===== config.mk =====
export PLATFORM = ihp-sg13g2
export DESIGN_NAME = gpio_input_capture
export DESIGN_NICKNAME = d
export VERILOG_FILES = /design/src/rtl/gpio_input_pkg.sv /design/src/rtl/gpio_debounce_bit.sv /design/src/rtl/gpio_input_capture.sv
export SDC_FILE = /design/constraint.sdc
export NUM_CORES = 1
export LEC_CHECK = 0
export BUFFER_PORTS_ARGS = -buffer_cell sg13g2_buf_4
export CORE_ASPECT_RATIO = 0.75
export CORE_UTILIZATION = 51
export DETAILED_ROUTE_END_ITERATION = 10
export GPL_TIMING_DRIVEN = 0
export PLACE_DENSITY = 0.88
export SETUP_SLACK_MARGIN = 0.02
export SLEW_MARGIN = 5
export SYNTH_ARGS = -nofsm -noshare
export SYNTH_HDL_FRONTEND = slang
export SYNTH_SLANG_ARGS = --single-unit
export TNS_END_PERCENT = 20

===== constraint.sdc =====
create_clock -name clk -period 2.85 [get_ports clk]
set_clock_uncertainty 0.15 [all_clocks]
set_input_delay 0.285 -clock clk [delete_from_list [all_inputs] [get_ports clk]]
set_output_delay 0.285 -clock clk [all_outputs]
set_load 0.005 [all_outputs]

===== src/rtl/gpio_input_pkg.sv =====
// gpio_input_pkg: shared defaults, debounce state type and arm length for gpio_input_capture
// Contents: DEFAULT_WIDTH, DEFAULT_DEBOUNCE_CYCLES, ARM_CYCLES, db_state_e (STABLE, COUNTING).
package gpio_input_pkg;
  localparam int DEFAULT_WIDTH = 8;
  localparam int DEFAULT_DEBOUNCE_CYCLES = 3000;
  localparam int ARM_CYCLES = 3;
  typedef enum logic {STABLE, COUNTING} db_state_e;
endpackage


===== src/rtl/gpio_debounce_bit.sv =====
// gpio_debounce_bit: 2-flop synchronizer plus debounce FSM for one GPIO pin
// Ports: clk, reset (async, active-high), pin (raw input), load (end of arm phase:
//   take synchronized value with no edge), run (armed, normal operation),
//   state (debounced level), rise/fall (one-cycle registered edge events).
// Macro GPIO_INPUT_DEBOUNCE_EN: defined -> counting debounce; undefined -> state follows sync2.
module gpio_debounce_bit
  import gpio_input_pkg::*;
#(
  parameter int DEBOUNCE_CYCLES = DEFAULT_DEBOUNCE_CYCLES
) (
  input  logic clk,
  input  logic reset,
  input  logic pin,
  input  logic load,
  input  logic run,
  output logic state,
  output logic rise,
  output logic fall
);
  logic s1, s2;
`ifdef GPIO_INPUT_DEBOUNCE_EN
  localparam int CW = $clog2(DEBOUNCE_CYCLES + 1);
  db_state_e fsm;
  logic [CW-1:0] count;
  logic [CW:0] next;
  logic diff, flip;
  assign diff = run && (s2 != state);
  assign next = fsm == COUNTING ? {1'b0, count} + (CW+1)'(1) : (CW+1)'(1);
  // the cycle the count would reach the window length ends the debounce
  assign flip = diff && next == (CW+1)'(DEBOUNCE_CYCLES);
  always_ff @(posedge clk or posedge reset)
    if (reset) begin
      {s2, s1} <= '0;
      fsm <= STABLE;
      count <= '0;
      state <= 1'b0;
      rise <= 1'b0;
      fall <= 1'b0;
    end else begin
      {s2, s1} <= {s1, pin};
      state <= load || flip ? s2 : state;
      rise <= flip && s2;
      fall <= flip && !s2;
      fsm <= diff && !flip ? COUNTING : STABLE;
      count <= diff && !flip ? next[CW-1:0] : '0;
    end
`else
  always_ff @(posedge clk or posedge reset)
    if (reset) begin
      {s2, s1} <= '0;
      state <= 1'b0;
      rise <= 1'b0;
      fall <= 1'b0;
    end else begin
      {s2, s1} <= {s1, pin};
      state <= load || run ? s2 : state;
      rise <= run && s2 && !state;
      fall <= run && !s2 && state;
    end
`endif
endmodule


===== src/rtl/gpio_input_capture.sv =====
// gpio_input_capture: debounced GPIO inputs with sticky edge flags and level interrupt
// Ports: clk, reset (async, active-high), gpio_io_i (raw pins), rise_en/fall_en (irq enables),
//   clr_valid/clr_mask (pending clear strobe), gpio_state (debounced level),
//   rise_pending/fall_pending (sticky edge flags), irq (registered interrupt).
// Macro GPIO_INPUT_DEBOUNCE_EN enables the per-bit debounce counters.
module gpio_input_capture
  import gpio_input_pkg::*;
#(
  parameter int WIDTH = DEFAULT_WIDTH,
  parameter int DEBOUNCE_CYCLES = DEFAULT_DEBOUNCE_CYCLES
) (
  input  logic             clk,
  input  logic             reset,
  input  logic [WIDTH-1:0] gpio_io_i,
  input  logic [WIDTH-1:0] rise_en,
  input  logic [WIDTH-1:0] fall_en,
  input  logic             clr_valid,
  input  logic [WIDTH-1:0] clr_mask,
  output logic [WIDTH-1:0] gpio_state,
  output logic [WIDTH-1:0] rise_pending,
  output logic [WIDTH-1:0] fall_pending,
  output logic             irq
);
  logic [1:0] arm_cnt;
  logic load, run;
  logic [WIDTH-1:0] rise, fall, clr;
  // arm phase lets the synchronizers fill before gpio_state is seeded
  assign load = arm_cnt == 2'(ARM_CYCLES - 1);
  assign run = arm_cnt == 2'(ARM_CYCLES);
  assign clr = clr_valid ? clr_mask : '0;
  always_ff @(posedge clk or posedge reset)
    if (reset) begin
      arm_cnt <= '0;
      rise_pending <= '0;
      fall_pending <= '0;
      irq <= 1'b0;
    end else begin
      arm_cnt <= run ? arm_cnt : arm_cnt + 2'd1;
      // a new edge overrides a simultaneous clear
      rise_pending <= (rise_pending & ~clr) | rise;
      fall_pending <= (fall_pending & ~clr) | fall;
      irq <= |((rise_pending & rise_en) | (fall_pending & fall_en));
    end
  for (genvar i = 0; i < WIDTH; i++) begin : g_bit
    gpio_debounce_bit #(.DEBOUNCE_CYCLES(DEBOUNCE_CYCLES)) u_bit (
      .clk(clk),
      .reset(reset),
      .pin(gpio_io_i[i]),
      .load(load),
      .run(run),
      .state(gpio_state[i]),
      .rise(rise[i]),
      .fall(fall[i])
    );
  end
endmodule

==> Word level (Yosys, flattened, before mapping) <==
Cells that the tools add are included.
{ "word_totals": {"regBits": 59, "romBits": 0, "ramBits": 0, "latch_bits": 0, "mem_count": 0, "output_inout_bits": 25} }
{ "op_classes": {"multipliers": 0, "n_reduce_logical": 50, "n_eq_ne": 2, "order_cmp": 0, "bitwise_logic": 8, "div": 0, "add_sub_neg": 1, "shift": 0, "mux": 1} }
{ "ops": {"columns": ["operator", "count"], "rows": [
  ["AND 8 bit", 4],
  ["logical AND 1 bit", 32],
  ["bitwise OR 8 bit", 3],
  ["logical NOT 1 bit", 16],
  ["2-to-1 mux 8 bit", 1],
  ["inverter 8 bit", 1],
  ["OR reduction 8 bit", 1],
  ["== test 2 bit (second input constant)", 2],
  ["adder 2 x 1 -> 2 bit (second input constant)", 1],
  ["logical OR 1 bit", 1]
]} }

==> Depth between registers and ports, before layout <==
Gate-level depths: netlist of the first run.
{ "logic_depth": {"depth_word": 4, "mapped_depth": 4} }

==> By module <==
Synthesis of the first run repeated with hierarchy kept, for this count alone.
{ "hier_totals": {"cells_unflattened": 155, "hier_area_um2": 3848.0} }
{ "modules_own_cells": {"columns": ["module", "seq_area_each_um2", "instances", "area_each_um2", "cells_per_inst"], "rows": [
  ["gpio_debounce_bit", 244.9, 8, 312.1, 12],
  ["gpio_input_capture", 930.8, 1, 1351.4, 59]
]} }

==> Least setup slack after synthesis of the first run <==
Ideal clock, no wire load.
{ "synth_timing": {"kind": "input to register", "from": "in rise_en[1]", "to": "reg irq", "setup_slack_ns": 2.005, "t_arrival_ns": 0.576, "stages": 3, "path_cell_list": "a22oi_1 > nand4_1 > or2_1"} }
{ "synth_via": {"elab_chain_cells": 3} }
{ "synth_rtl": {"columns": ["element", "line", "text"], "rows": [
  ["start, declared", "gpio_input_capture.sv:15", "input logic [WIDTH-1:0] rise_en,"],
  ["AND 8 bit", "gpio_input_capture.sv:42", "irq <= |((rise_pending & rise_en) | (fall_pending & fall_en));"],
  ["bitwise OR 8 bit", "gpio_input_capture.sv:42", null],
  ["OR reduction 8 bit", "gpio_input_capture.sv:42", null],
  ["end signal, assigned", "gpio_input_capture.sv:42", null],
  ["end, declared", "gpio_input_capture.sv:22", "output logic irq"]
]} }
No other way between the ends.
A chain may end at the register's enable or synchronous reset.

==> Worst setup path in the final report of the first run <==
{ "layout_timing": {"from": "reg arm_cnt[1]", "to": "reg g_bit[4].u_bit.fall"} }
{ "layout_via": {"elab_chain_cells": 3} }
{ "layout_rtl": {"columns": ["element", "line", "text"], "rows": [
  ["start, declared", "gpio_input_capture.sv:24", "logic [1:0] arm_cnt;"],
  ["start signal, assigned", "gpio_input_capture.sv:38", "arm_cnt <= run ? arm_cnt : arm_cnt + 2'd1;"],
  ["== test 2 bit", "gpio_input_capture.sv:29", "assign run = arm_cnt == 2'(ARM_CYCLES);"],
  ["logical AND 1 bit (2 in a row)", "gpio_debounce_bit.sv:58", "fall <= run && !s2 && state;"],
  ["end signal, assigned", "gpio_debounce_bit.sv:58", null],
  ["end, declared", "gpio_debounce_bit.sv:18", "output logic fall"]
]} }
No other way between the ends.

==> run_results.csv, run 1 <==
group,metric,value,unit
outcome,status,"complete, but fails checks",
outcome,violations,"fanout limit",
cts,cts_inserted_buffers,17,
sta,final-hold-violation-count,0,
global_route,grt_antenna_before_repair,0,
setup_path,reg2reg_depth,6,
logic_synthesis,synthesis.area,0.00388,mm^2
route,drtPass1Iterations,3,
sta,max_freq,0.769,GHz
cts,clk_latency,0.32,ns
cts,cts_htree_levels,4,
layout,finalNonFillerCells,259,
sta,fin_tns_setup,0,ns
power_and_ir_drop,p_leak,167,nW
sta,rsz0062_at_grt,"false",
power_and_ir_drop,vdd_drop_max,2.24,mV
route,ant_nets,0,
setup_path,cpMostUsedCell,"buf_1",
setup_path,crit_path_start_kind,"flip-flop",
cts,cts_hold_buf,8,
die,rows,19,
die,start_util,53.8,%
route,drt_iter0_drc,38,
logic_synthesis,ys_ff_latch,59,
layout,area_delta_synth_final,38.7,%
logic_synthesis,syn_avg_cell_area,24.7,um^2
cts,clockBufferDepth,2,
global_route,track_usage,6.25,%
route,vias,1383,
die,dieHeight,110,um
global_route,grt_pass1_vias,1562,
sta,drv_fanout,1,
sta,fin_crit_sh,45.6,%
setup_path,crit_buf_inv,4,
logic_synthesis,yosys_most_used_dff,"dfrbpq_1",
placed_design,placed_cells,229,
cts,root_buffer,"buf_4",
route,wl_per_cell,24.2,um
setup_path,cp.required,2.88,ns
sta,tightest_slew,0.233,ns
die,top_level_ports,60,
sta,fin_crit,1.30,ns
logic_synthesis,yosysMostFrequentCell,"dfrbpq_1",
job,drv_cap,0,
min_path,hold_depth,0,
setup_path,cp.depth,6,
layout,diodes,0,
route,wirelength,6.26,mm
route,routed_via_density,5.34,
power_and_ir_drop,powerDensity,362,mW/mm^2
setup_path,slowest_stage,"dfrbpq_1",
setup_path,slowest_delay,0.21,ns
min_path,hp-class,"reg -> reg",
layout,nNetsFinal,291,
logic_synthesis,synth.net_count,192,
global_route,grt_pass1_wl,10.1,mm
cts,path_clk_slew,0.03,ns
cts,ctsResizeCount,0,
global_route,grt-ovfl-total,0,
logic_synthesis,ys_warn_count,1,
logic_synthesis,ys_types,16,
logic_synthesis,yosys-top-cells-count,"dfrbpq_1, inv_1, a21o_1, nand2_1, nor3_2",
layout,drive_gt1_share,34.7,%
cts,postCtsSetupRepairBufs,0,
logic_synthesis,synth_top_area_share,74.6,%
logic_synthesis,synth_area_leaders,"dfrbpq_1, a21o_1, nor3_2",
placed_design,post_dp_cell_area,0.00483,mm^2
global_route,grt_max_degree,17,
die,coreArea,0.00720,mm^2
placed_design,io_buffers,59,
setup_path,critPathCaptureType,"flip-flop",
cts,clock-sinks,59,
die,tap_cells,0,
setup_path,critPathKind,"reg -> reg",
placed_design,place.gp.congestion,0.511,
sta,setup_viol,0,
setup_path,path_delay_family,"buffers and inverters",
route,drc,0,
setup_path,arrival,1.33,ns
setup_path,path_max_fanout,8,
layout,final_area,0.00538,mm^2
sta,slew_headroom,90.7,%
logic_synthesis,synth_area_leader_cell,"dfrbpq_1",
cts,cts_tree,"done",
die,die-area,0.0150,mm^2
logic_synthesis,synthCells,157,
sta,slew_viol_final,0,
setup_path,crit_chain,"buf_16, buf_1, nand2_2, buf_8, buf_1, nor3_2",
placed_design,dpl.hpwl,4.86,mm
layout,fin_util,74.6,%
logic_synthesis,ys_seq_area_share,74.6,%
die,dieWidth,136,um
==> through the flow <==
| stage | hold WS (ns) | power (mW) | worst slack, ns |
|---|---|---|---|
| floorplan | 0.0336 | 1.22 | 1.17 |
| global placement | 0.0346 | 1.29 | 0.839 |
| detailed placement | 0.0342 | 1.30 | 1.33 |
| CTS | 0.0416 | 1.96 | 1.55 |
| global route | 0.0450 | 2.01 | 1.47 |
| finish | 0.0420 | 1.95 | 1.55 |
==> metal layers <==
metal	track usage, %	routed length [um]
Metal5	0	0
Metal4	0	12
Metal3	10.1	2910
Metal2	15.4	3340
==> final timing paths <==
kind | to | startpoint | slack, ns
setup / recovery | g_bit[4].u_bit.fall | arm_cnt[1] | 1.55
hold / removal | g_bit[7].u_bit.s2 | g_bit[7].u_bit.s1 | 0.04
setup reg to reg | g_bit[4].u_bit.fall | arm_cnt[1] | 1.55
hold reg to reg | g_bit[7].u_bit.s2 | g_bit[7].u_bit.s1 | 0.04
max in group asynchronous | g_bit[6].u_bit.fall | reset | 1.69
min in group asynchronous | g_bit[6].u_bit.state | reset | 0.30
==> flip-flops by register name, indices dropped and copies added, names as in the netlist <==
signal             count
g_bit.u_bit.s2         8
arm_cnt                2
irq                    1
g_bit.u_bit.state      8
g_bit.u_bit.s1         8
g_bit.u_bit.fall       8
rise_pending           8
fall_pending           8
g_bit.u_bit.rise       8
==> cell families (layout without fill, tap and decap cells) <==
group                  Yosys count  count (layout)  share of synthesized area (%)
flip-flops                      59              59                           74.6
AND/OR/NAND/NOR                 38              38                           10.2
AO/OA/AOI/OAI                   32              32                           9.36
buffers and inverters           28             130                           5.90
==> placed cells by master, fill, tap and decap left out, drive strengths merged <==
cell type    instances
buf                100
dfrbpq              59
inv                 22
nand2               17
a21o                16
nor3                16
o21ai                8
a22oi                8
dlygate4sd3          8
or2                  2
nand4                2
nand2b               1
==> cell type report <==
cell class                 count  area (um^2)
sequential                    59         2890
fill                         270         1830
timing repair buffer          80         1080
multi-input combinational     70          757
clock buffer                  17          392
buffer                        11          136
inverter                      17         92.5
clock inverter                 5         27.2
==> report_power, final <==
part	switching, mW	internal (mW)
clock network	0.227	0.426
registers	0.0212	1.15
logic	0.0413	0.0783
No activity file was read; power rests on OpenSTA's default activity.
==> run 2, diff against run 1 <==
--- a/config.mk
+++ b/config.mk
@@ -7,10 +7,10 @@
 export LEC_CHECK = 0
 export BUFFER_PORTS_ARGS = -buffer_cell sg13g2_buf_4
 export CORE_ASPECT_RATIO = 0.75
-export CORE_UTILIZATION = 51
+export CORE_UTILIZATION = 46
 export DETAILED_ROUTE_END_ITERATION = 10
 export GPL_TIMING_DRIVEN = 0
-export PLACE_DENSITY = 0.88
+export PLACE_DENSITY = 0.84
 export SETUP_SLACK_MARGIN = 0.02
 export SLEW_MARGIN = 5
 export SYNTH_ARGS = -nofsm -noshare
==> constraint.sdc (replaced) <==
create_clock -name clk -period 1.1 [get_ports clk]
set_clock_uncertainty 0.15 [all_clocks]
set_input_delay 0.11 -clock clk [delete_from_list [all_inputs] [get_ports clk]]
set_output_delay 0.11 -clock clk [all_outputs]
set_load 0.005 [all_outputs]
==> run_results.csv, run 2 (synthesized netlist as in run 1, its figures left out) <==
group,metric,value,unit
layout,layout_common_cells,"buf_4, dfrbpq_1, dlygate4sd3_1",
setup_path,critPathCaptureType,"flip-flop",
global_route,grt_pass1_wl,12.5,mm
setup_path,crit_chain,"dlygate4sd3_1, buf_4, nand2_1, dlygate4sd3_1, a21o_1",
die,dieHeight,114,um
global_route,grt-ovfl-total,0,
setup_path,crit_buf_inv,3,
die,top_level_ports,60,
route,wirelength,7.86,mm
cts,path_clk_slew,0.03,ns
route,top_layer_used,"Metal4",
route,drtPass1Iterations,4,
sta,fin_crit,1.09,ns
power_and_ir_drop,seqPwrFrac,59.5,%
power_and_ir_drop,powerDensity,862,mW/mm^2
power_and_ir_drop,vdd_drop_max,8.06,mV
die,coreArea,0.00798,mm^2
global_route,grt_antenna_before_repair,0,
placed_design,dp_slack,-0.246,ns
setup_path,slowest_stage,"dlygate4sd3_1",
route,routed_via_density,5.46,
route,vias,1604,
setup_path,cpMostUsedCell,"dlygate4sd3_1",
min_path,min_from,"g_bit[2].u_bit.s1",
cts,cts_tree,"done",
outcome,status,"complete, but fails checks",
setup_path,timing.rr.start,"arm_cnt[1]",
placed_design,io_buffers,59,
setup_path,arrival,1.14,ns
cts,clockBufferDepth,2,
global_route,grt_max_degree,17,
die,tap_cells,0,
layout,fin_util,74.5,%
route,wl_per_cell,26.7,um
sta,whs,0.0423,ns
route,drc,0,
layout,area_delta_synth_final,53.5,%
power_and_ir_drop,totalPowerFinal,5.13,mW
cts,cts_htree_levels,4,
die,dieWidth,141,um
layout,final_common_cell,"buf_4",
setup_path,crit_path_start_kind,"input pin",
route,drt_iter0_drc,88,
sta,tightest_slew,0.241,ns
layout,n_fill_cell,293,
setup_path,cp.required,1.15,ns
setup_path,path_delay_family,"buffers and inverters",
job,drv_cap,0,
layout,drive_gt1_share,32.7,%
layout,seqCellArea,0.00289,mm^2
sta,slew_viol_final,0,
cts,cts_inserted_buffers,17,
route,wl_metal4,135,um
global_route,track_usage,7.32,%
cts,clk_latency,0.32,ns
sta,slew_headroom,90.4,%
power_and_ir_drop,p_int,4.36,mW
route,ant_nets,0,
die,start_util,48.5,%
sta,max_freq,0.918,GHz
sta,fin_crit_sh,99.0,%
sta,rsz0062_at_grt,"false",
layout,nNetsFinal,326,
die,die-area,0.0161,mm^2
sta,setup_viol,0,
placed_design,placed_cells,230,
cts,root_buffer,"buf_4",
sta,drv_fanout,1,
layout,finalNonFillerCells,294,
power_and_ir_drop,power.share.switching,15.0,%
layout,diodes,0,
placed_design,post_dp_cell_area,0.00484,mm^2
setup_path,path_max_fanout,2,
power_and_ir_drop,clock_power_share,32.9,%
power_and_ir_drop,p_comb_share,7.7,%
sta,worst_slack,0.0105,ns
route,wl_metal2,4.41,mm
power_and_ir_drop,net-switching-power,0.770,mW
min_path,hp-class,"reg -> reg",
setup_path,slowest_delay,0.41,ns
sta,fin_tns_setup,0,ns
placed_design,dpl.hpwl,5.15,mm
layout,multi_input_area,760,um^2
cts,clock-sinks,59,
die,rows,20,
placed_design,place.gp.congestion,0.471,
route,dr_wl_metal3,3.31,mm
sta,final-hold-violation-count,0,
power_and_ir_drop,p_leak,195,nW
layout,final_area,0.00595,mm^2
setup_path,critPathKind,"in -> reg",
outcome,violations,"fanout limit",
global_route,grt_pass1_vias,1780,
setup_path,critPathLaunch,"clr_mask[2]",
-- run 2: cell types whose count changed in the layout (fill, tap and decap cells not counted), sizes merged --
cell / previous run / this run
buf: 100 / 102
dlygate4sd2: 0 / 2
dlygate4sd3: 8 / 39
-- run 2: power groups by stage --
stage               clock network (mW)  logic, mW  registers (mW)
floorplan                            0     0.0984            3.05
global placement                     0      0.279            3.06
detailed placement                   0      0.295            3.07
CTS                               1.71      0.389            3.04
global route                      1.82      0.425            3.06
finish                            1.68      0.393            3.05
-- run 2: routing by layer --
metal | vias up | GRT usage, %
Metal1 | 841 | -
Metal2 | 738 | 19.6
Metal3 | 25 | 10.9
Metal4 | 0 | 0
Metal5 | - | 0
-- run 2: worst paths after layout --
path | endpoint | slack [ns] | cells after the start
setup / recovery | rise_pending[2] | 0.01 | 5
hold / removal | g_bit[2].u_bit.s2 | 0.04 | 0
setup reg to reg | g_bit[3].u_bit.rise | 0.08 | 6
hold reg to reg | g_bit[2].u_bit.s2 | 0.04 | 0
max in group asynchronous | g_bit[5].u_bit.state | 0.42 | 5
min in group asynchronous | g_bit[7].u_bit.state | 0.10 | 4
-- run 2: repair_timing --
item | CTS | global route
hold buffers | 41 | 0
resized for setup | 4 | 5
endpoints found under the setup margin | 18 | 14
pin swaps | 1 | 0
hold endpoints to repair | 25 | 0
cloned | 0 | 0
setup buffers | 1 | 0
-- run 2: area by class of cell --
cell class,instances,share of cell area [%]
Sequential cell,59,48.6
Timing Repair Buffer,115,27.7
Multi-Input combinational cell,70,12.8
Clock buffer,17,6.59
Buffer,11,2.29
Inverter,17,1.59
Clock inverter,5,0.457
